### src/rtl/input_debounce.sv
// input_debounce: synchronise, debounce and edge-detect WIDTH raw board inputs
//   clk, rst            clock, asynchronous active-high reset
//   sw_in               raw asynchronous inputs
//   sw_level            debounced levels
//   sw_rise, sw_fall    one-clk pulses on debounced 0->1 / 1->0
//   evt_valid/mask/level/ovf, evt_ready
//                       change-event register with valid/ready accept,
//                       built only when DEBOUNCE_EVENT_EN is defined (else driven 0)
module input_debounce #(
  parameter int WIDTH = 8,
  parameter int SYNC_STAGES = 2,
  parameter int TICK_DIV = 50000,
  parameter int DB_TICKS = 10,
  parameter logic [WIDTH-1:0] RESET_LEVEL = '0
) (
  input  logic clk,
  input  logic rst,
  input  logic [WIDTH-1:0] sw_in,
  output logic [WIDTH-1:0] sw_level,
  output logic [WIDTH-1:0] sw_rise,
  output logic [WIDTH-1:0] sw_fall,
  output logic evt_valid,
  output logic [WIDTH-1:0] evt_mask,
  output logic [WIDTH-1:0] evt_level,
  output logic evt_ovf,
  input  logic evt_ready
);
  localparam int PW = TICK_DIV > 1 ? $clog2(TICK_DIV) : 1;
  localparam int CW = $clog2(DB_TICKS + 1);
  localparam logic [PW-1:0] PMAX = PW'(TICK_DIV - 1);
  localparam logic [CW-1:0] CMAX = CW'(DB_TICKS - 1);
  logic [SYNC_STAGES-1:0][WIDTH-1:0] sync;
  logic [PW-1:0] pcnt;
  logic [CW-1:0] cnt [WIDTH];
  logic [WIDTH-1:0] s;
  logic tick;
  assign s = sync[SYNC_STAGES-1];
  assign tick = pcnt == PMAX;
  always_ff @(posedge clk or posedge rst)
    if (rst) begin
      sync <= {SYNC_STAGES{RESET_LEVEL}};
      pcnt <= '0;
    end else begin
      sync <= {sync[SYNC_STAGES-2:0], sw_in};
      pcnt <= tick ? '0 : pcnt + 1'b1;
    end
  // A bit's counter only advances on ticks while it disagrees with the accepted
  // level; any agreement restarts qualification from zero.
  always_ff @(posedge clk or posedge rst)
    if (rst) begin
      sw_level <= RESET_LEVEL;
      sw_rise <= '0;
      sw_fall <= '0;
      for (int i = 0; i < WIDTH; i++) cnt[i] <= '0;
    end else begin
      for (int i = 0; i < WIDTH; i++) begin
        sw_rise[i] <= 1'b0;
        sw_fall[i] <= 1'b0;
        if (s[i] == sw_level[i]) cnt[i] <= '0;
        else if (tick && cnt[i] == CMAX) begin
          cnt[i] <= '0;
          sw_level[i] <= s[i];
          sw_rise[i] <= s[i];
          sw_fall[i] <= !s[i];
        end else if (tick) cnt[i] <= cnt[i] + 1'b1;
      end
    end
`ifdef DEBOUNCE_EVENT_EN
  typedef enum logic {IDLE, PEND} state_t;
  state_t state;
  logic [WIDTH-1:0] chg;
  assign chg = sw_rise | sw_fall;
  assign evt_valid = state == PEND;
  // Pulses and sw_level update together, so sw_level already holds the new value
  // in the clk where chg is seen.
  always_ff @(posedge clk or posedge rst)
    if (rst) begin
      state <= IDLE;
      evt_mask <= '0;
      evt_level <= '0;
      evt_ovf <= 1'b0;
    end else if (state == IDLE) begin
      if (|chg) begin
        state <= PEND;
        evt_mask <= chg;
        evt_level <= sw_level;
        evt_ovf <= 1'b0;
      end
    end else if (evt_ready) begin
      evt_mask <= chg;
      evt_ovf <= 1'b0;
      if (|chg) evt_level <= sw_level;
      else state <= IDLE;
    end else if (|chg) begin
      evt_mask <= evt_mask | chg;
      evt_level <= sw_level;
      evt_ovf <= evt_ovf | |(evt_mask & chg);
    end
`else
  logic unused_ready;
  assign unused_ready = evt_ready;
  assign evt_valid = 1'b0;
  assign evt_mask = '0;
  assign evt_level = '0;
  assign evt_ovf = 1'b0;
`endif
endmodule

### config.mk
export PLATFORM = ihp-sg13g2
export DESIGN_NAME = input_debounce
export DESIGN_NICKNAME = d
export VERILOG_FILES = /design/src/rtl/input_debounce.sv
export SDC_FILE = /design/constraint.sdc
export NUM_CORES = 1
export LEC_CHECK = 0
export ABC_AREA = 1
export BUFFER_PORTS_ARGS = -buffer_cell sg13g2_buf_2
export CAP_MARGIN = 20
export CORE_MARGIN = 17
export CORE_UTILIZATION = 35
export DETAILED_ROUTE_END_ITERATION = 10
export GPL_ROUTABILITY_DRIVEN = 0
export GPL_TIMING_DRIVEN = 0
export HOLD_SLACK_MARGIN = 0.06
export PLACE_DENSITY = 0.66
export RECOVER_POWER = 25
export REMOVE_ABC_BUFFERS = 1
export SKIP_CTS_REPAIR_TIMING = 1
export SLEW_MARGIN = 10
export SYNTH_ARGS = -nofsm -noshare
export SYNTH_HDL_FRONTEND = slang
export SYNTH_SLANG_ARGS = --single-unit
### constraint.sdc
create_clock -name clk -period 4.2 [get_ports clk]
set_input_delay 0.84 -clock clk [delete_from_list [all_inputs] [get_ports clk]]
set_output_delay 0.84 -clock clk [all_outputs]
set_load 0.01 [all_outputs]
== After elaboration in Yosys (flattened, before gate mapping) ==
Cells that the tools add are included.
Word-level totals
  register bits after elaboration: 88
  input bits: 11
  output and inout port bits: 42
Operators by class
  mux-type cells: 57
  bitwise operators: 8
  equality and inequality tests: 17
  add/sub/neg operators: 9
  reductions and logical operators: 32
Operators with widths (number)
  two-way mux 4 bit: 24
  adder 4 x 1 -> 4 bit (second input constant): 8
  == test 4 bit (second input constant): 8
  two-way mux 1 bit: 32
  nonzero test 3 bit: 8
  adder 16 x 1 -> 16 bit (second input constant): 1
  == test 16 bit (second input constant): 1
  two-way mux 16 bit: 1
  AND reduction 2 bit: 8
  == test 1 bit: 8
  logical AND 1 bit: 8
  zero test 1 bit: 8
  inverter 1 bit: 8

== Longest topological paths before layout ==
Gate-level depths: netlist (run 1).
  word-level depth: 4
  gate-level depth with buffers: 10
  gate-level depth less buffers: 9

== Worst setup path before layout (run 1) ==
No wires, ideal clock.
  path type: register to register
  start: register pcnt[0]
  end: register pcnt[15]
  library setup time: 0.117 ns
  path slack: 2.964 ns
  required time: 4.083 ns
  cell stages (with the launch flop): 10
  buffers on the path: 0
  data arrival time: 1.119 ns
  path through: dfrbpq_1 > nand2_2 > nor3_2 > nand4_1 > nor3_2 > nand3_1 > nor3_2 > nand3_1 > nand2_1 > nor2_1
Between the ends
  longest elaborated chain between the ends: 2
  elaborated cells on any way between the ends: 3
  classes of those cells: add/sub: 1; eq/ne: 1; mux: 1
Ends and longest elaborated chain
  from (decl): RTL line 33  | logic [PW-1:0] pcnt;
  from (signal assigned): RTL line 45  | pcnt <= tick ? '0 : pcnt + 1'b1;
  adder 16 x 1 -> 16 bit or == test 16 bit (tied branches): RTL line 45, 38
  two-way mux 16 bit (*): RTL line 45
Every way passes the cells marked *; elsewhere a longest branch is shown, timed or not.
A chain may end at the register's enable or synchronous reset.

== Worst setup path after layout (run 1) ==
  start: register pcnt[0]
  end: register cnt[23] in the netlist's numbering
Between the ends
  longest elaborated chain between the ends: 4
  elaborated cells on any way between the ends: 5
  classes of those cells: eq/ne: 1; mux: 2; reduce/logical: 2
Ends and longest elaborated chain
  == test 16 bit (*): RTL line 38  | assign tick = pcnt == PMAX;
  logical AND 1 bit: RTL line 60  | else if (tick && cnt[i] == CMAX) begin
  two-way mux 4 bit: RTL line 60
  two-way mux 4 bit: RTL line 59  | if (s[i] == sw_level[i]) cnt[i] <= '0;
  to (signal, indexed assignment): RTL line 65  | end else if (tick) cnt[i] <= cnt[i] + 1'b1;
  to (decl): RTL line 34  | logic [CW-1:0] cnt [WIDTH];
Marks and branches as above.

==> flow_metrics.env, run 1 <==
export IMPL_status="finished, violations left"
export IMPL_failed_checks="max-fanout violations"
export IMPL_routedWlPerCell_um=22.6
export IMPL_yosysTopAreaCell="dfrbpq_1"
export IMPL_drc=0
export IMPL_drive_gt1_share_pct=11.1
export IMPL_grt_start_max_net_pins=17
export IMPL_crit_type="register to register"
export IMPL_dp_hpwl_um=8130
export IMPL_drtIter0Drc=94
export IMPL_dp_cells=453
export IMPL_htreeDepth=4
export IMPL_first_global_vias=2895
export IMPL_ir_drop_v=0.00236
export IMPL_clockBufferDepth=2
export IMPL_regArea_um2=4310
export IMPL_hold_viol=0
export IMPL_synth_top_area_share_pct=60.9
export IMPL_start_kind="register"
export IMPL_coreArea_um2=19800
export IMPL_cpPeakStageDelay_ns=0.25
export IMPL_critPathCaptureType="register"
export IMPL_clock_skew_final_ns=0.00978
export IMPL_die_x_um=176
export IMPL_cp_num_buf_inv=4
export IMPL_synth_area_um2=7070
export IMPL_min_to="s[2]"
export IMPL_wirelength_um=10800
export IMPL_fin_cells=478
export IMPL_n_antenna_cell=0
export IMPL_place_ws_ns=2.32
export IMPL_cts_buffers=17
export IMPL_max_slew_margin_pct=88.8
export IMPL_postSynthCellCount=403
export IMPL_setup_violations=0
export IMPL_yosysMostFrequentCell="dfrbpq_1"
export IMPL_syn_avg_cell_area_um2=17.6
export IMPL_hp_start="sync[2]"
export IMPL_finalPower_mw=2.00
export IMPL_clock_latency_ns=0.29
export IMPL_io_pins=53
export IMPL_grt_pass1_wl_um=17900
export IMPL_synth_commonest_cells="88 x dfrbpq_1, 56 x inv_1, 38 x nor2_1"
export IMPL_ys_ff_latch=88
export IMPL_reg2reg_from="pcnt[0]"
export IMPL_multiInputGateArea_um2=2220
export IMPL_r2r_end="cnt[23]"
export IMPL_die_h_um=176
export IMPL_num_rows=37
export IMPL_final_setup_tns_ns=0
export IMPL_max_clock_freq_ghz=0.535
export IMPL_worst_slack_ns=2.33
export IMPL_synth_cell_types=27
export IMPL_placed_area_um2=7480
export IMPL_syn2layout_area_growth_pct=16.5
export IMPL_p_leak_nw=774
export IMPL_via_per_inst=5.86
export IMPL_grt_antenna_before_repair=0
export IMPL_fillers=1163
export IMPL_path_clk_slew_ns=0.03
export IMPL_path_cells="nand2_1, nor3_1, inv_1, nor4_1, nand2_1, inv_2, buf_1, buf_1, nand4_1, nand3_1, o21ai_1"
export IMPL_ys_seq_area_share_pct=60.9
export IMPL_crit_arrival_ns=2.03
export IMPL_overflow=0
export IMPL_pwr_density_cell_nw_per_um2=242
export IMPL_initial_core_util_pct=35.7
export IMPL_ctsRootBufferMaster="buf_8"
export IMPL_min_period_over_period_pct=44.5
export IMPL_fin_crit_ns=1.87
export IMPL_synth_ff_type="dfrbpq_1"
export IMPL_drv_slew=0
export IMPL_r2r_slack_ns=2.33
export IMPL_slowest_stage="nor3_1"
export IMPL_cap_violations=0
export IMPL_cts_sink_count=88
export IMPL_die_area_um2=31000
export IMPL_synth_area_top_cells="dfrbpq_1 61%, inv_1 4.3%, nor2_1 3.9%, xnor2_1 3.9%, nor3_1 3.8%"
export IMPL_fin_nets=483
export IMPL_vias=2800
export IMPL_first_pass_iters=4
export IMPL_crit_family="simple AND/OR/NAND/NOR gates"
export IMPL_min_path_type="register to register"
export IMPL_tap_cells=0
export IMPL_crit_required_ns=4.36
export IMPL_tightest_slew_ns=0.281
export IMPL_rsz0062_at_grt="false"
export IMPL_hold_path_depth=0
export IMPL_cts_tree="done"
export IMPL_ant_nets=0
export IMPL_synth_warnings=1
export IMPL_port_buffers=33
export IMPL_finalInstanceArea_um2=8240
export IMPL_ff2ff_path_depth=11
export IMPL_drv_fanout=1
export IMPL_grt_use_total_pct=4.97
export IMPL_path_max_fanout=8
## cell usage in the layout, fill, tap and decap left out, drive strengths merged
cell type and count:
or2 2, dfrbpq 88, a21o 1, a221oi 8, and3 1, nor3 35
o21ai 22, nor4 5, nand3b 1, a21oi 11, nor2b 2, nor2 38
nand4 13, buf 73, tielo 18, nand3 15, inv 66, nand2 38
xor2 8, xnor2 19, nand2b 13, and2 1
## how the worst max path moves through the flow
stage	from	to	slack, ns	cells after the start
floorplan	rst	cnt[0]	1.63	1
global placement	rst	cnt[22]	1.03	2
detailed placement	rst	pcnt[2]	2.32	5
CTS	pcnt[0]	cnt[27]	2.44	11
global route	pcnt[0]	cnt[23]	2.03	11
finish	pcnt[0]	cnt[23]	2.33	11
## stage by stage
stage,hold slack (ns),util [%]
after floorplan,0.184,-
after global placement,0.184,36.9
after detailed placement,0.184,37.8
after CTS,0.183,41.8
after global routing,0.182,41.6
final,0.188,41.6
## registers in the layout, summed over array words and instances (netlist names)
signal / count
s: 8
pcnt: 16
sw_level: 8
cnt: 32
sync: 8
sw_fall: 8
sw_rise: 8
## final cells by class
class,count,area share (%)
Sequential cell,88,52.3
Multi-Input combinational cell,233,27.0
Clock buffer,17,9.09
Timing Repair Buffer,56,5.64
Inverter,58,3.87
Tie cell,18,1.58
Clock inverter,8,0.528
## power by group
part	total [mW]	switching (mW)	internal (mW)
logic	0.0287	0.0219	0.00673
clock network	0.834	0.259	0.575
registers	1.13	0.00250	1.13
## cells by family after synthesis
family | Yosys count | synth area share (%)
AND/OR/NAND/NOR | 164 | 20.2
flip-flops | 88 | 60.9
buffers and inverters | 81 | 7.16
AO/OA/AOI/OAI | 42 | 6.05
XOR/XNOR | 27 | 5.54
other | 1 | 0.103
## layer usage
metal | GRT usage, % | vias to the layer above | wire, um
Metal3 | 7.35 | 35 | 4530
Metal5 | 0 | - | 0
Metal2 | 13.2 | 1258 | 6170
Metal1 | - | 1507 | -
Metal4 | 0 | 0 | 127
(Power assumes the default switching activity.)
==> inputs of run 2 (changes only) <==
PLACE_DENSITY = 0.68   (was 0.66)
clock period = 1.7 ns   (was 4.2 ns; I/O delays follow)
==> flow_metrics.env, run 2 (synthesized netlist as in run 1, its figures left out) <==
export IMPL_wl_metal2_um=5680
export IMPL_regArea_um2=4310
export IMPL_cellInternalPower_mw=4.23
export IMPL_tap_cells=0
export IMPL_n_antenna_cell=0
export IMPL_path_max_fanout=8
export IMPL_io_pins=53
export IMPL_grt_antenna_before_repair=0
export IMPL_crit_arrival_ns=1.73
export IMPL_first_pass_iters=4
export IMPL_top_layer="Metal4"
export IMPL_num_rows=37
export IMPL_sw_frac_of_total_pct=14.1
export IMPL_wl_metal4_um=210
export IMPL_clkPwrFrac_pct=41.7
export IMPL_max_slew_margin_pct=90.7
export IMPL_start_kind="register"
export IMPL_placed_area_um2=7480
export IMPL_via_per_inst=5.83
export IMPL_dp_hpwl_um=7920
export IMPL_drive_gt1_share_pct=13.1
export IMPL_min_path_type="input port to register"
export IMPL_place_ws_ns=-0.270
export IMPL_failed_checks="max-fanout violations"
export IMPL_tightest_slew_ns=0.232
export IMPL_drtIter0Drc=150
export IMPL_pwr_density_cell_nw_per_um2=589
export IMPL_drv_slew=0
export IMPL_cap_violations=0
export IMPL_clockBufferDepth=2
export IMPL_p_comb_share_pct=1.4
export IMPL_initial_core_util_pct=35.7
export IMPL_slowest_stage="dfrbpq_1"
export IMPL_overflow=0
export IMPL_pwr_share_seq_pct=56.9
export IMPL_critPathCaptureType="register"
export IMPL_largest_register="cnt"
export IMPL_utilization_pct=42.2
export IMPL_dr_wl_metal3_um=4730
export IMPL_cts_sink_count=88
export IMPL_reg_top3="cnt: 32 flops, pcnt: 16 flops"
export IMPL_wirelength_um=10600
export IMPL_syn2layout_area_growth_pct=18.2
export IMPL_setup_violations=0
export IMPL_largest_register_ffs=32
export IMPL_max_clock_freq_ghz=0.639
export IMPL_cp_num_buf_inv=5
export IMPL_worst_slack_ns=0.136
export IMPL_p_leak_nw=767
export IMPL_drv_fanout=1
export IMPL_htreeDepth=4
export IMPL_fin_nets=492
export IMPL_coreArea_um2=19800
export IMPL_cpPeakStageDelay_ns=0.22
export IMPL_finalPower_mw=4.93
export IMPL_cts_buffers=17
export IMPL_grt_pass1_wl_um=17500
export IMPL_path_cells="nand2_2, nor3_2, inv_1, nor4_2, nand2_2, inv_2, buf_4, buf_2, nand4_1, buf_2, nand3_1, o21ai_1"
export IMPL_path_clk_slew_ns=0.03
export IMPL_grt_use_total_pct=4.85
export IMPL_grt_start_max_net_pins=17
export IMPL_layout_commonest_cell="dfrbpq_1"
export IMPL_ctsRootBufferMaster="buf_8"
export IMPL_multiInputGateArea_um2=2260
export IMPL_min_period_over_period_pct=92.0
export IMPL_p_sw_mw=0.692
export IMPL_port_buffers=33
export IMPL_first_global_vias=2942
export IMPL_vias=2838
export IMPL_hold_viol=0
export IMPL_mostFrequentLayoutCells="88 x dfrbpq_1, 64 x inv_1, 38 x nor2_1"
export IMPL_crit_family="simple AND/OR/NAND/NOR gates"
export IMPL_fin_crit_ns=1.56
export IMPL_finalInstanceArea_um2=8360
export IMPL_crit_type="register to register"
export IMPL_die_x_um=176
export IMPL_status="finished, violations left"
export IMPL_drc=0
export IMPL_ant_nets=0
export IMPL_ir_drop_v=0.0103
export IMPL_clock_skew_final_ns=0.00801
export IMPL_die_h_um=176
export IMPL_crit_required_ns=1.87
export IMPL_fillers=1155
export IMPL_routedWlPerCell_um=21.8
export IMPL_cts_tree="done"
export IMPL_clock_latency_ns=0.29
export IMPL_die_area_um2=31000
[run 2: stage by stage]
step / TNS, ns / std cells / hold slack [ns]
after global placement: -85.05 / 430 / 0.184
after CTS: -2.35 / 478 / 0.110
after global routing: -0.0512 / 487 / 0.101
after floorplan: -32.50 / 397 / 0.184
after detailed placement: -2.16 / 453 / 0.184
final: 0 / 487 / 0.132
[run 2: final timing paths]
| check | startpoint | to | slack [ns] | depth (start not counted) |
|---|---|---|---|---|
| setup reg to reg | pcnt[0] | cnt[23] | 0.14 | 12 |
| setup / recovery | pcnt[0] | cnt[23] | 0.14 | 12 |
| hold reg to reg | sync[2] | s[2] | 0.19 | 0 |
| hold / removal | sw_in[2] | sync[2] | 0.13 | 1 |
| min in group asynchronous | rst | sync[6] | 0.56 | 3 |
| max in group asynchronous | rst | cnt[5] | 0.59 | 5 |
[run 2: area by class of cell]
cell class                      count  share of cell area, %
Clock buffer                       17                   8.96
Sequential cell                    88                   51.6
Inverter                           58                   3.82
Clock inverter                      8                  0.521
Tie cell                           18                   1.56
Timing Repair Buffer               65                   6.51
Multi-Input combinational cell    233                   27.1
[run 2: per-layer routing]
layer	vias up	global-route usage, %
Metal5	-	0
Metal4	0	0
Metal3	48	7.74
Metal2	1270	12.2
Metal1	1520	-
[run 2: power by group through the flow]
stage          clock network (mW)  registers [mW]  logic [mW]
4_1_cts                      2.10            2.80      0.0705
6_report                     2.05            2.80      0.0710
2_1_floorplan                   0            2.83      0.0444
3_5_place_dp                    0            2.83      0.0701
3_3_place_gp                    0            2.84      0.0600
5_1_grt                      2.18            2.80      0.0806
